### config.mk
export PLATFORM = ihp-sg13g2
export DESIGN_NAME = seq_pattern_tx
export DESIGN_NICKNAME = d
export VERILOG_FILES = /design/src/rtl/seq_pattern_tx.sv
export SDC_FILE = /design/constraint.sdc
export NUM_CORES = 1
export LEC_CHECK = 0
export ABC_AREA = 1
export CAP_MARGIN = 10
export CORE_AREA = 35 35 108 111
export CTS_BUF_LIST = sg13g2_buf_2 sg13g2_buf_4 sg13g2_buf_8
export DETAILED_ROUTE_END_ITERATION = 10
export DIE_AREA = 0 0 143 146
export DONT_BUFFER_PORTS = 1
export PLACE_DENSITY = 0.65
export REMOVE_ABC_BUFFERS = 1
export SLEW_MARGIN = 20
export SYNTH_ARGS = -nofsm -noshare
export SYNTH_HDL_FRONTEND = slang
export SYNTH_SLANG_ARGS = --single-unit
### constraint.sdc
create_clock -name clk -period 3 [get_ports clk]
set_clock_uncertainty 0.05 [all_clocks]
set_input_delay 0.45 -clock clk [delete_from_list [all_inputs] [get_ports clk]]
set_output_delay 0.45 -clock clk [all_outputs]
set_load 0.005 [all_outputs]
### src/rtl/seq_pattern_tx.sv
// seq_pattern_tx: repeats a PAT_W-bit pattern MSB first for rep_cnt frames with
// optional idle gaps between frames; all outputs registered (Moore). Rev 1.0
`default_nettype none

module seq_pattern_tx #(
  parameter int                PAT_W    = 5,
  parameter logic [PAT_W-1:0]  DEF_PAT  = 'b10101,
  parameter logic              IDLE_BIT = 1'b0,
  parameter int                REP_W    = 4
) (
  input  logic             clk,
  input  logic             rst,
  input  logic             start,
  input  logic             pat_load,
  input  logic [PAT_W-1:0] pat_in,
  input  logic [REP_W-1:0] rep_cnt,
  input  logic [2:0]       gap_len,
  input  logic             abort,
  output logic             o,
  output logic             o_valid,
  output logic             frame_start,
  output logic             busy,
  output logic             done
);

  localparam int               IDX_W    = (PAT_W > 1) ? $clog2(PAT_W) : 1;
  localparam logic [IDX_W-1:0] LAST_IDX = IDX_W'(PAT_W - 1);

  typedef enum logic [1:0] {
    IDLE  = 2'd0,
    SHIFT = 2'd1,
    GAP   = 2'd2
  } state_t;

  state_t           state, state_nxt;
  logic [PAT_W-1:0] pat, pat_nxt;
  logic [IDX_W-1:0] bit_idx, bit_idx_nxt;
  logic [REP_W-1:0] frames_left, frames_left_nxt;
  logic [2:0]       gap_cfg, gap_cfg_nxt;
  logic [2:0]       gap_left, gap_left_nxt;
  logic             o_nxt, o_valid_nxt, frame_start_nxt, busy_nxt, done_nxt;
  logic [PAT_W-1:0] tx_pat;

  always_ff @(posedge clk) begin
    if (rst) begin
      state       <= IDLE;
      pat         <= DEF_PAT;
      bit_idx     <= '0;
      frames_left <= '0;
      gap_cfg     <= '0;
      gap_left    <= '0;
      o           <= IDLE_BIT;
      o_valid     <= 1'b0;
      frame_start <= 1'b0;
      busy        <= 1'b0;
      done        <= 1'b0;
    end else begin
      state       <= state_nxt;
      pat         <= pat_nxt;
      bit_idx     <= bit_idx_nxt;
      frames_left <= frames_left_nxt;
      gap_cfg     <= gap_cfg_nxt;
      gap_left    <= gap_left_nxt;
      o           <= o_nxt;
      o_valid     <= o_valid_nxt;
      frame_start <= frame_start_nxt;
      busy        <= busy_nxt;
      done        <= done_nxt;
    end
  end

  // A load in the same cycle as start must already be the transmitted pattern.
  assign tx_pat = pat_load ? pat_in : pat;

  always_comb begin
    state_nxt       = state;
    pat_nxt         = pat;
    bit_idx_nxt     = bit_idx;
    frames_left_nxt = frames_left;
    gap_cfg_nxt     = gap_cfg;
    gap_left_nxt    = gap_left;
    o_nxt           = IDLE_BIT;
    o_valid_nxt     = 1'b0;
    frame_start_nxt = 1'b0;
    busy_nxt        = 1'b0;
    done_nxt        = 1'b0;

    case (state)
      IDLE: begin
        if (pat_load) pat_nxt = pat_in;
        if (start && !abort) begin
          state_nxt       = SHIFT;
          frames_left_nxt = (rep_cnt == '0) ? REP_W'(1) : rep_cnt;
          gap_cfg_nxt     = gap_len;
          bit_idx_nxt     = LAST_IDX;
          o_nxt           = tx_pat[PAT_W-1];
          o_valid_nxt     = 1'b1;
          frame_start_nxt = 1'b1;
          busy_nxt        = 1'b1;
        end
      end

      SHIFT: begin
        if (abort) begin
          state_nxt = IDLE;
        end else if (bit_idx != '0) begin
          bit_idx_nxt = bit_idx - 1'b1;
          o_nxt       = pat[bit_idx - 1'b1];
          o_valid_nxt = 1'b1;
          busy_nxt    = 1'b1;
        end else if (frames_left <= REP_W'(1)) begin
          state_nxt       = IDLE;
          frames_left_nxt = '0;
          done_nxt        = 1'b1;
        end else begin
          frames_left_nxt = frames_left - 1'b1;
          busy_nxt        = 1'b1;
          if (gap_cfg == 3'd0) begin
            bit_idx_nxt     = LAST_IDX;
            o_nxt           = pat[PAT_W-1];
            o_valid_nxt     = 1'b1;
            frame_start_nxt = 1'b1;
          end else begin
            state_nxt    = GAP;
            gap_left_nxt = gap_cfg;
          end
        end
      end

      GAP: begin
        // gap_left counts the idle cycles still to show, including this one.
        if (abort) begin
          state_nxt = IDLE;
        end else if (gap_left <= 3'd1) begin
          state_nxt       = SHIFT;
          gap_left_nxt    = '0;
          bit_idx_nxt     = LAST_IDX;
          o_nxt           = pat[PAT_W-1];
          o_valid_nxt     = 1'b1;
          frame_start_nxt = 1'b1;
          busy_nxt        = 1'b1;
        end else begin
          gap_left_nxt = gap_left - 1'b1;
          busy_nxt     = 1'b1;
        end
      end

      default: state_nxt = IDLE;
    endcase
  end

endmodule

`default_nettype wire
==> results of run 1 <==
[cells in the mapped netlist]
cell	n	area share, %
xor2_1	1	0.57
o21ai_1	15	5.4
inv_4	2	0.86
nor2_1	14	4.0
tiehi	1	0.29
dfrbpq_1	25	48
a22oi_1	6	2.6
nand2b_1	3	1.1
buf_1	2	0.57
a21oi_2	4	2.3
or2_1	1	0.36
and2_1	1	0.36
buf_4	1	0.57
a21oi_1	24	8.6
a21o_1	1	0.50
nand2_2	4	1.7
nand3b_1	1	0.50
nor3_2	2	1.3
inv_1	20	4.3
nor2_2	6	2.6
inv_2	2	0.57
xnor2_1	3	1.7
nand2_1	21	6.0
nor3_1	5	1.8
nand3_1	8	2.9
[per-layer routing]
metal | GRT usage, % | share of wire [%]
Metal5 | 0 | 0
Metal3 | 4.84 | 42
Metal2 | 7.89 | 56
Metal4 | 0 | 1.7
[layout make-up]
type | instances | area, um2
clock buffer | 5 | 72.6
clock inverter | 3 | 16.3
fill | 313 | 2480
inverter | 24 | 145
multi-input combinational | 120 | 1120
sequential | 25 | 1220
tie | 25 | 181
[sequential cells by signal, summed over array words and instances (netlist names), 2 cells and up]
| register | cells |
|---|---|
| pat | 5 |
| frames_left | 4 |
| bit_idx | 3 |
| gap_cfg | 3 |
| gap_left | 3 |
| state | 2 |
[kinds of logic after synthesis]
logic type | count (synthesis) | synth area share [%]
and+or+nand+nor | 66 | 22.6
buffers and inverters | 27 | 6.90
AOI/OAI and AO/OA | 50 | 19.4
xor gates and xnor gates | 4 | 2.30
other | 1 | 0.287
DFF | 25 | 48.5
[worst register-to-register path, stage by stage, from the launching register on]
cell      delay, ns
dfrbpq_1       0.22
nor2_2         0.13
nand3_1        0.30
a21oi_2        0.20
inv_2          0.06
o21ai_1        0.09
a21oi_1        0.07
[how the worst max path moves through the flow]
stage | cells past startpoint | slack (ns) | start | to
global route | 6 | 1.65 | state[0]$_SDFFE_PP0P_ | frames_left[3]$_SDFFE_PP0P_
global placement | 6 | 1.66 | abort | frames_left[3]$_SDFFE_PP0P_
finish | 6 | 1.78 | state[0]$_SDFFE_PP0P_ | frames_left[3]$_SDFFE_PP0P_
floorplan | 6 | 1.73 | abort | frames_left[3]$_SDFFE_PP0P_
CTS | 6 | 1.77 | state[0]$_SDFFE_PP0P_ | frames_left[3]$_SDFFE_PP0P_
detailed placement | 6 | 1.63 | abort | frames_left[3]$_SDFFE_PP0P_
[through the flow]
stage / area, um2 / worst slack, ns / utilization [%]
after floorplan: 2670 / 1.73 / -
after global placement: 2670 / 1.66 / 51.0
after detailed placement: 2670 / 1.63 / 51.0
after CTS: 2760 / 1.77 / 52.7
after global routing: 2760 / 1.65 / 52.7
final: 2760 / 1.78 / 52.7
[power groups by stage]
| stage | clock, mW | sequential [mW] | combinational, mW |
|---|---|---|---|
| 2_1_floorplan | 0 | 0.482 | 0.0479 |
| 4_1_cts | 0.142 | 0.479 | 0.0580 |
| 3_3_place_gp | 0 | 0.485 | 0.0559 |
| 6_report | 0.139 | 0.479 | 0.0585 |
| 3_5_place_dp | 0 | 0.485 | 0.0575 |
| 5_1_grt | 0.154 | 0.480 | 0.0666 |
[cell usage in the layout, fill, tap and decap left out, types with 2 or more instances in the layout]
cell type	n
nor3_2	2
nor3_1	5
inv_4	2
nand2_1	21
nand2b_1	3
tiehi	25
dfrbpq_1	25
nand2_2	4
buf_4	5
a21oi_1	24
a22oi_1	6
nor2_2	6
inv_2	2
xnor2_1	3
inv_1	23
nor2_1	14
nand3_1	8
a21oi_2	4
o21ai_1	15
==> results_dict.tcl, run 1 <==
set metrics [dict create \
    rr_startpoint "state[0]$_SDFFE_PP0P_" \
    portBuffers 0 \
    fin_crit_ns 1.22 \
    routed_wl_um 4540 \
    wl_metal4_um 77 \
    cp_cell_sequence "nor2_2 > nand3_1 > a21oi_2 > inv_2 > o21ai_1 > a21oi_1" \
    fin_crit_sh_pct 40.8 \
    slew_viol_final 0 \
    placed_cells 194 \
    hold_end "bit_idx[1]$_SDFFE_PP0P_" \
    design.portCount 22 \
    clkTransAtPathRegs_ns 0.05 \
    holdCritStartpoint "rst" \
    rows 19 \
    final_layout_size_suffix_gt1_share_pct 12.4 \
    coreArea_um2 5240 \
    hpwl_um 3750 \
    drtAntennaViolNets 0 \
    postCtsSetupRepairBufs 0 \
    grt.total_usage_pct 3.11 \
    area_delta_synth_final_pct 9.27 \
    cts_buffers 5 \
    syn_area_um2 2530 \
    root_buffer "buf_4" \
    taps 0 \
    whs_path_depth 1 \
    first_pass_iters 4 \
    worstPathMaxFanout 8 \
    relSlewSlack_pct 87.7 \
    post-route-drc-count 0 \
    die_area_um2 20900 \
    cts_tree "built" \
    stdcell_count 202 \
    crit_buf_inv 1 \
    fp.dieW_um 143 \
    start_util_pct 48.2 \
    vias 1139 \
    ys_seq_area_share_pct 48.5 \
    max_cap_violations 0 \
    vdd.ir_drop.worst_mv 1.69 \
    status "finished clean" \
    fin_nets 218 \
    grt_pass1_vias 1152 \
    wire_per_inst_um 22.5 \
    fmax_mhz 817 \
    crit_path_start_kind "flop" \
    htree_levels 2 \
    clock-sinks 25 \
    drt_iter0_drc 70 \
    synth_cell_type_count 25 \
    power_frac_comb_pct 8.6 \
    power_density_nw_per_um2 245 \
    die_y_um 146 \
    viasPerCell 5.64 \
    cts_hold_buf 0 \
    crit_type "flop to flop" \
    synthCells 173 \
    leakage_nw 162 \
    cts_resized 0 \
    hold_viol 0 \
    endpoint_kind "flop" \
    place.gp.congestion 0.494 \
    power.total_mw 0.676 \
    yosys_warnings 1 \
    min_path_type "input port to flop" \
    power.internal_mw 0.554 \
    overflow 0 \
    ys_seq_elements 25 \
    clk_path_buf_depth 2 \
    crit_path_max_incr_delay_ns 0.30 \
    wl_metal3_um 1920 \
    syn_area_per_cell_um2 14.6 \
    p_seq_share_pct 70.8 \
    fin_setup_tns_ns 0 \
    critical_path.slowest_cell "nand3_1" \
    timing.hold.ws_ns 0.253 \
    antenna_found_initial 0 \
    grt_pass1_wl_um 7190 \
    r2r_end "frames_left[3]$_SDFFE_PP0P_" \
    sw_frac_of_total_pct 18.0 \
    wl_metal2_um 2540 \
    cp.arrival_ns 1.26 \
    timing.reg2reg.setup_slack_ns 1.78 \
    worst_slew_pin_slew_ns 0.309 \
    clk_latency_ns 0.20 \
    grt_max_degree 17 \
    clkPwrFrac_pct 20.6 \
    antenna_cells 0 \
    finalSetupViolations 0 \
    critPathTopFamily "simple AND/OR/NAND/NOR gates" \
    p_sw_mw 0.122 \
    rsz0062_at_grt "false" \
    drv_fanout 0 \
    worstPathRequired_ns 3.03 \
    r2r_cells 6 \
]
Power figures use the tool's default switching activity.
==> run 2, diff against run 1 <==
PLACE_DENSITY = 0.68   (was 0.65)
clock period = 1 ns   (was 3 ns; I/O delays follow)
==> run 2 against run 1 <==
Compared with the run above: the run now ends with negative hold slack unresolved; via count is 6.4% higher; clock power grew to 2.9 times the previous value; sequential power rose to 3.0 times the previous value; critical path depth stayed put; core utilization grew 4.7 points; worst hold slack lost 0.30 ns; sequential share of layout area shrank 3.4 points; die area stayed put; routed wire length grew 2.1%; design area is 8.9% higher; critical path type unchanged.
==> results_dict.tcl, run 2 (synthesis gave the netlist of run 1 again) <==
set metrics [dict create \
    status "finished, violations left" \
    violations "negative hold slack" \
    fin_crit_ns 0.995 \
    grt.total_usage_pct 3.10 \
    fin_nets 242 \
    dpl-instance-area_um2 2810 \
    max_flop_register "pat" \
    relSlewSlack_pct 93.0 \
    rows 19 \
    grt_max_degree 17 \
    wire_per_inst_um 20.5 \
    crit_buf_inv 1 \
    clk_path_buf_depth 2 \
    power_density_nw_per_um2 688 \
    fin_crit_sh_pct 99.5 \
    max_cap_violations 0 \
    worstPathMaxFanout 5 \
    worstPathRequired_ns 1.03 \
    vias 1212 \
    cp.arrival_ns 1.02 \
    vdd.ir_drop.worst_mv 4.66 \
    grt_pass1_vias 1217 \
    place.gp.congestion 0.507 \
    die_y_um 146 \
    crit_path_start_kind "flop" \
    routed_wl_um 4630 \
    hold_viol 11 \
    overflow 0 \
    first_pass_iters 4 \
    rsz0062_at_grt "true" \
    root_buffer "buf_4" \
    clk_latency_ns 0.20 \
    coreArea_um2 5240 \
    final_layout_size_suffix_gt1_share_pct 17.7 \
    final_common_cell "tiehi" \
    viasPerCell 5.36 \
    cts_tree "built" \
    min_path_type "input port to flop" \
    wl_metal3_um 2260 \
    wl_metal2_um 2210 \
    drtAntennaViolNets 0 \
    largest_reg_flops 5 \
    n_fill_cell 297 \
    taps 0 \
    critPathTopFamily "compound AO/OA/AOI/OAI gates" \
    worst_slew_pin_slew_ns 0.176 \
    fmax_mhz 1000 \
    endpoint_kind "flop" \
    drv_fanout 0 \
    final_cell_mix "25 x tiehi, 23 x inv_1, 23 x a21oi_1" \
    design_area_um2 3000 \
    design.portCount 22 \
    cts_buffers 5 \
    area_delta_synth_final_pct 19.0 \
    crit_type "flop to flop" \
    clkTransAtPathRegs_ns 0.05 \
    finalSetupViolations 0 \
    fp.dieW_um 143 \
    portBuffers 0 \
    drt_iter0_drc 65 \
    antenna_found_initial 0 \
    power.total_mw 2.07 \
    slew_viol_final 0 \
    wl_metal4_um 160 \
    htree_levels 2 \
    critical_path.slowest_cell "dfrbpq_2" \
    post-route-drc-count 0 \
    start_util_pct 48.2 \
    antenna_cells 0 \
    die_area_um2 20900 \
    timing.hold.ws_ns -0.0467 \
    cp_cell_sequence "nor3_2 > nor2_1 > a21oi_2 > inv_2 > o21ai_1 > a21oi_1" \
    leakage_nw 149 \
    clock-sinks 25 \
    hpwl_um 3780 \
    crit_path_max_incr_delay_ns 0.20 \
    grt_pass1_wl_um 7210 \
    reg.largest.list "pat: 5 flops, frames_left: 4 flops" \
]
-- run 2: cell types whose count changed in the layout (fill, tap and decap cells not counted) --
cell,delta
nor2_2,+1
nand2_1,-4
a21oi_2,+1
buf_1,+20
nand2_2,+4
nor3_2,+2
a21oi_1,-1
buf_8,+1
nor3_1,-2
dfrbpq_2,+3
nor2_1,-1
buf_4,+1
dfrbpq_1,-3
buf_2,+2
-- run 2: cell type report --
class	instances	area (um2)	area share, %
clock buffer	5	72.6	2.42
inverter	24	145	4.83
timing repair buffer	24	201	6.70
tie	25	181	6.04
clock inverter	3	16.3	0.543
sequential	25	1230	40.9
multi-input combinational	120	1160	38.5
-- run 2: what timing repair did --
action	in CTS	in global routing
gates resized for setup	4	9
setup buffers	3	4
hold endpoints to repair	11	11
pin swaps	3	3
setup endpoints to repair	7	19
-- run 2: worst reg2reg max path: cells and delay by family (launching register included) --
| family | cells | stage delay, ns |
|---|---|---|
| and+or+nand+nor | 2 | 0.26 |
| DFF | 1 | 0.20 |
| AOI/OAI and AO/OA | 3 | 0.31 |
| buffers and inverters | 1 | 0.06 |
-- run 2: stage by stage --
step | hold slack, ns | worst slack [ns] | util [%] | std cells | setup TNS, ns
global placement | 0.167 | 0.00896 | 53.6 | 211 | 0
global route | -0.0544 | -0.0635 | 57.3 | 226 | -0.308
finish | -0.0467 | 0.00487 | 57.3 | 226 | 0
detailed placement | 0.171 | -0.0304 | 53.6 | 211 | -0.0449
CTS | -0.0459 | -0.0210 | 55.9 | 222 | -0.0488
floorplan | 0.150 | -0.0591 | - | 194 | -0.0854
-- run 2: worst paths after layout --
path              cells after the start                     from  slack (ns)                     endpoint
setup reg to reg                      6  bit_idx[2]$_SDFFE_PP0P_       0.005  frames_left[3]$_SDFFE_PP0P_
setup / recovery                      6  bit_idx[2]$_SDFFE_PP0P_       0.005  frames_left[3]$_SDFFE_PP0P_
hold / removal                        1                      rst       -0.05      bit_idx[2]$_SDFFE_PP0P_
hold reg to reg                       2      pat[3]$_SDFFE_PP0P_        0.26          pat[3]$_SDFFE_PP0P_
-- run 2: metal layers --
metal	GRT usage (%)	part of all wire, %
Metal2	6.79	48
Metal3	5.70	49
Metal4	0	3.5
Metal5	0	0
-- run 2: power by group --
group / switching, mW / total [mW] / internal, mW
sequential: 0.0242 / 1.44 / 1.41
combinational: 0.132 / 0.222 / 0.0899
clock: 0.216 / 0.410 / 0.194
total: 0.373 / 2.07 / 1.69
==> run 3, diff against run 2 <==
CORE_AREA = 30 30 99 102   (was 35 35 108 111)
DIE_AREA = 0 0 129 132   (was 0 0 143 146)
PLACE_DENSITY = 0.75   (was 0.68)
==> run 3 against run 2 <==
Compared with the run above: the run ends with negative hold slack, negative setup slack unresolved; sequential share of layout area is 0.38 points lower; core utilization is 7.7 points higher; clock power is 20% lower; sequential power hardly changed; non-clock buffer count is 6 higher; final cell count is 2.7% higher; global-route usage is 1.1 points higher; die area is 18% lower; critical path depth is 1 higher; via count is 7.7% higher; largest cell class unchanged; highest routed layer unchanged.
==> results_dict.tcl, run 3 (synthesis gave the netlist of run 1 again) <==
set metrics [dict create \
    status "finished, violations left" \
    violations "negative hold slack, negative setup slack" \
    final_cell_mix "25 x tiehi, 24 x buf_1, 23 x inv_1, 23 x a21oi_1, 21 x dfrbpq_1" \
    final_common_cell "tiehi" \
    post-route-drc-count 0 \
    worst_slew_pin_slew_ns 0.158 \
    power.total_mw 1.99 \
    crit_path_start_kind "flop" \
    leakage_nw 115 \
    vdd.ir_drop.worst_mv 18.5 \
    design.portCount 22 \
    first_pass_iters 5 \
    fp.dieW_um 129 \
    multi_input_area_um2 1160 \
    hpwl_um 3930 \
    max_cap_violations 0 \
    coreArea_um2 4670 \
    power_density_nw_per_um2 654 \
    dp_slack_ns -0.00295 \
    vias 1305 \
    fmax_mhz 986 \
    area_delta_synth_final_pct 20.3 \
    wl_metal3_um 1820 \
    antenna_cells 0 \
    clk_path_buf_depth 2 \
    endpoint_kind "flop" \
    cp.arrival_ns 1.07 \
    final_layout_size_suffix_gt1_share_pct 19.4 \
    wl_metal4_um 227 \
    viasPerCell 5.63 \
    clkTransAtPathRegs_ns 0.07 \
    clk_latency_ns 0.22 \
    reg.largest.list "pat: 5 flops, frames_left: 4 flops" \
    fin_nets 248 \
    taps 0 \
    root_buffer "buf_2" \
    routed_wl_um 5000 \
    drt_iter0_drc 55 \
    drtAntennaViolNets 0 \
    relSlewSlack_pct 93.7 \
    stdcell_count 232 \
    die_area_um2 17000 \
    worstPathRequired_ns 1.05 \
    antenna_found_initial 0 \
    wl_metal2_um 2950 \
    placed_cells 218 \
    wire_per_inst_um 21.6 \
    fin_crit_sh_pct 101 \
    portBuffers 0 \
    grt_pass1_vias 1265 \
    cts_tree "built" \
    cts_buffers 5 \
    timing.hold.ws_ns -0.0717 \
    worstPathMaxFanout 5 \
    htree_levels 2 \
    hold_viol 13 \
    fin_crit_ns 1.01 \
    grt_max_degree 17 \
    fin_setup_tns_ns -0.0185 \
    max_flop_register "pat" \
    drv_fanout 0 \
    regArea_um2 1230 \
    die_y_um 132 \
    slew_viol_final 0 \
    rsz0062_at_grt "true" \
    place.gp.congestion 0.488 \
    overflow 0 \
    start_util_pct 54.1 \
    n_fill_cell 246 \
    largest_reg_flops 5 \
    finalSetupViolations 3 \
    crit_type "flop to flop" \
    rows 18 \
    grt_pass1_wl_um 7910 \
    min_path_type "input port to flop" \
    clock-sinks 25 \
    grt.total_usage_pct 4.22 \
    fin_ws_ns -0.0139 \
]
run 3: critical path: stages (launching register included):
cell      delay (ns)
dfrbpq_2        0.22
nor3_2          0.16
nor2_1          0.10
a21oi_2         0.09
nand2_2         0.11
nor2_1          0.08
a21oi_1         0.04
nor2_1          0.05
run 3: through the flow:
stage | utilization, % | hold slack [ns] | area [um2]
after CTS | 63.3 | -0.0747 | 2960
final | 65.0 | -0.0717 | 3040
after floorplan | - | 0.150 | 2670
after detailed placement | 61.3 | 0.165 | 2860
after global routing | 65.0 | -0.0957 | 3040
after global placement | 61.3 | 0.164 | 2860
run 3: metal layers:
metal | GRT usage (%) | vias to the layer above | part of all wire [%]
Metal1 | - | 680 | -
Metal2 | 11.7 | 583 | 59
Metal3 | 5.64 | 42 | 36
Metal4 | 0.160 | 0 | 4.5
Metal5 | 0 | - | 0
run 3: final cells by class:
class,count,share of cell area (%)
Clock buffer,5,1.49
Tie cell,25,5.97
Sequential cell,25,40.6
Clock inverter,3,0.538
Multi-Input combinational cell,120,38.3
Timing Repair Buffer,30,8.36
Inverter,24,4.78
run 3: worst paths after layout:
| kind | end | start | cells after the start | slack (ns) |
|---|---|---|---|---|
| setup / recovery | gap_left[1]$_SDFFE_PP0P_ | bit_idx[0]$_SDFFE_PP0P_ | 7 | -0.01 |
| hold / removal | frames_left[2]$_SDFFE_PP0P_ | rst | 1 | -0.07 |
| setup reg to reg | gap_left[1]$_SDFFE_PP0P_ | bit_idx[0]$_SDFFE_PP0P_ | 7 | -0.01 |
| hold reg to reg | pat[3]$_SDFFE_PP0P_ | pat[3]$_SDFFE_PP0P_ | 2 | 0.27 |
run 3: timing repair:
item,CTS,global route
resized for setup,2,16
setup endpoints to repair,11,17
pin swaps,2,7
setup buffers,3,4
endpoints found under the hold margin,13,13
run 3: report_power, final:
part | switching (mW) | internal [mW]
clock | 0.218 | 0.110
sequential | 0.0235 | 1.40
combinational | 0.139 | 0.0973
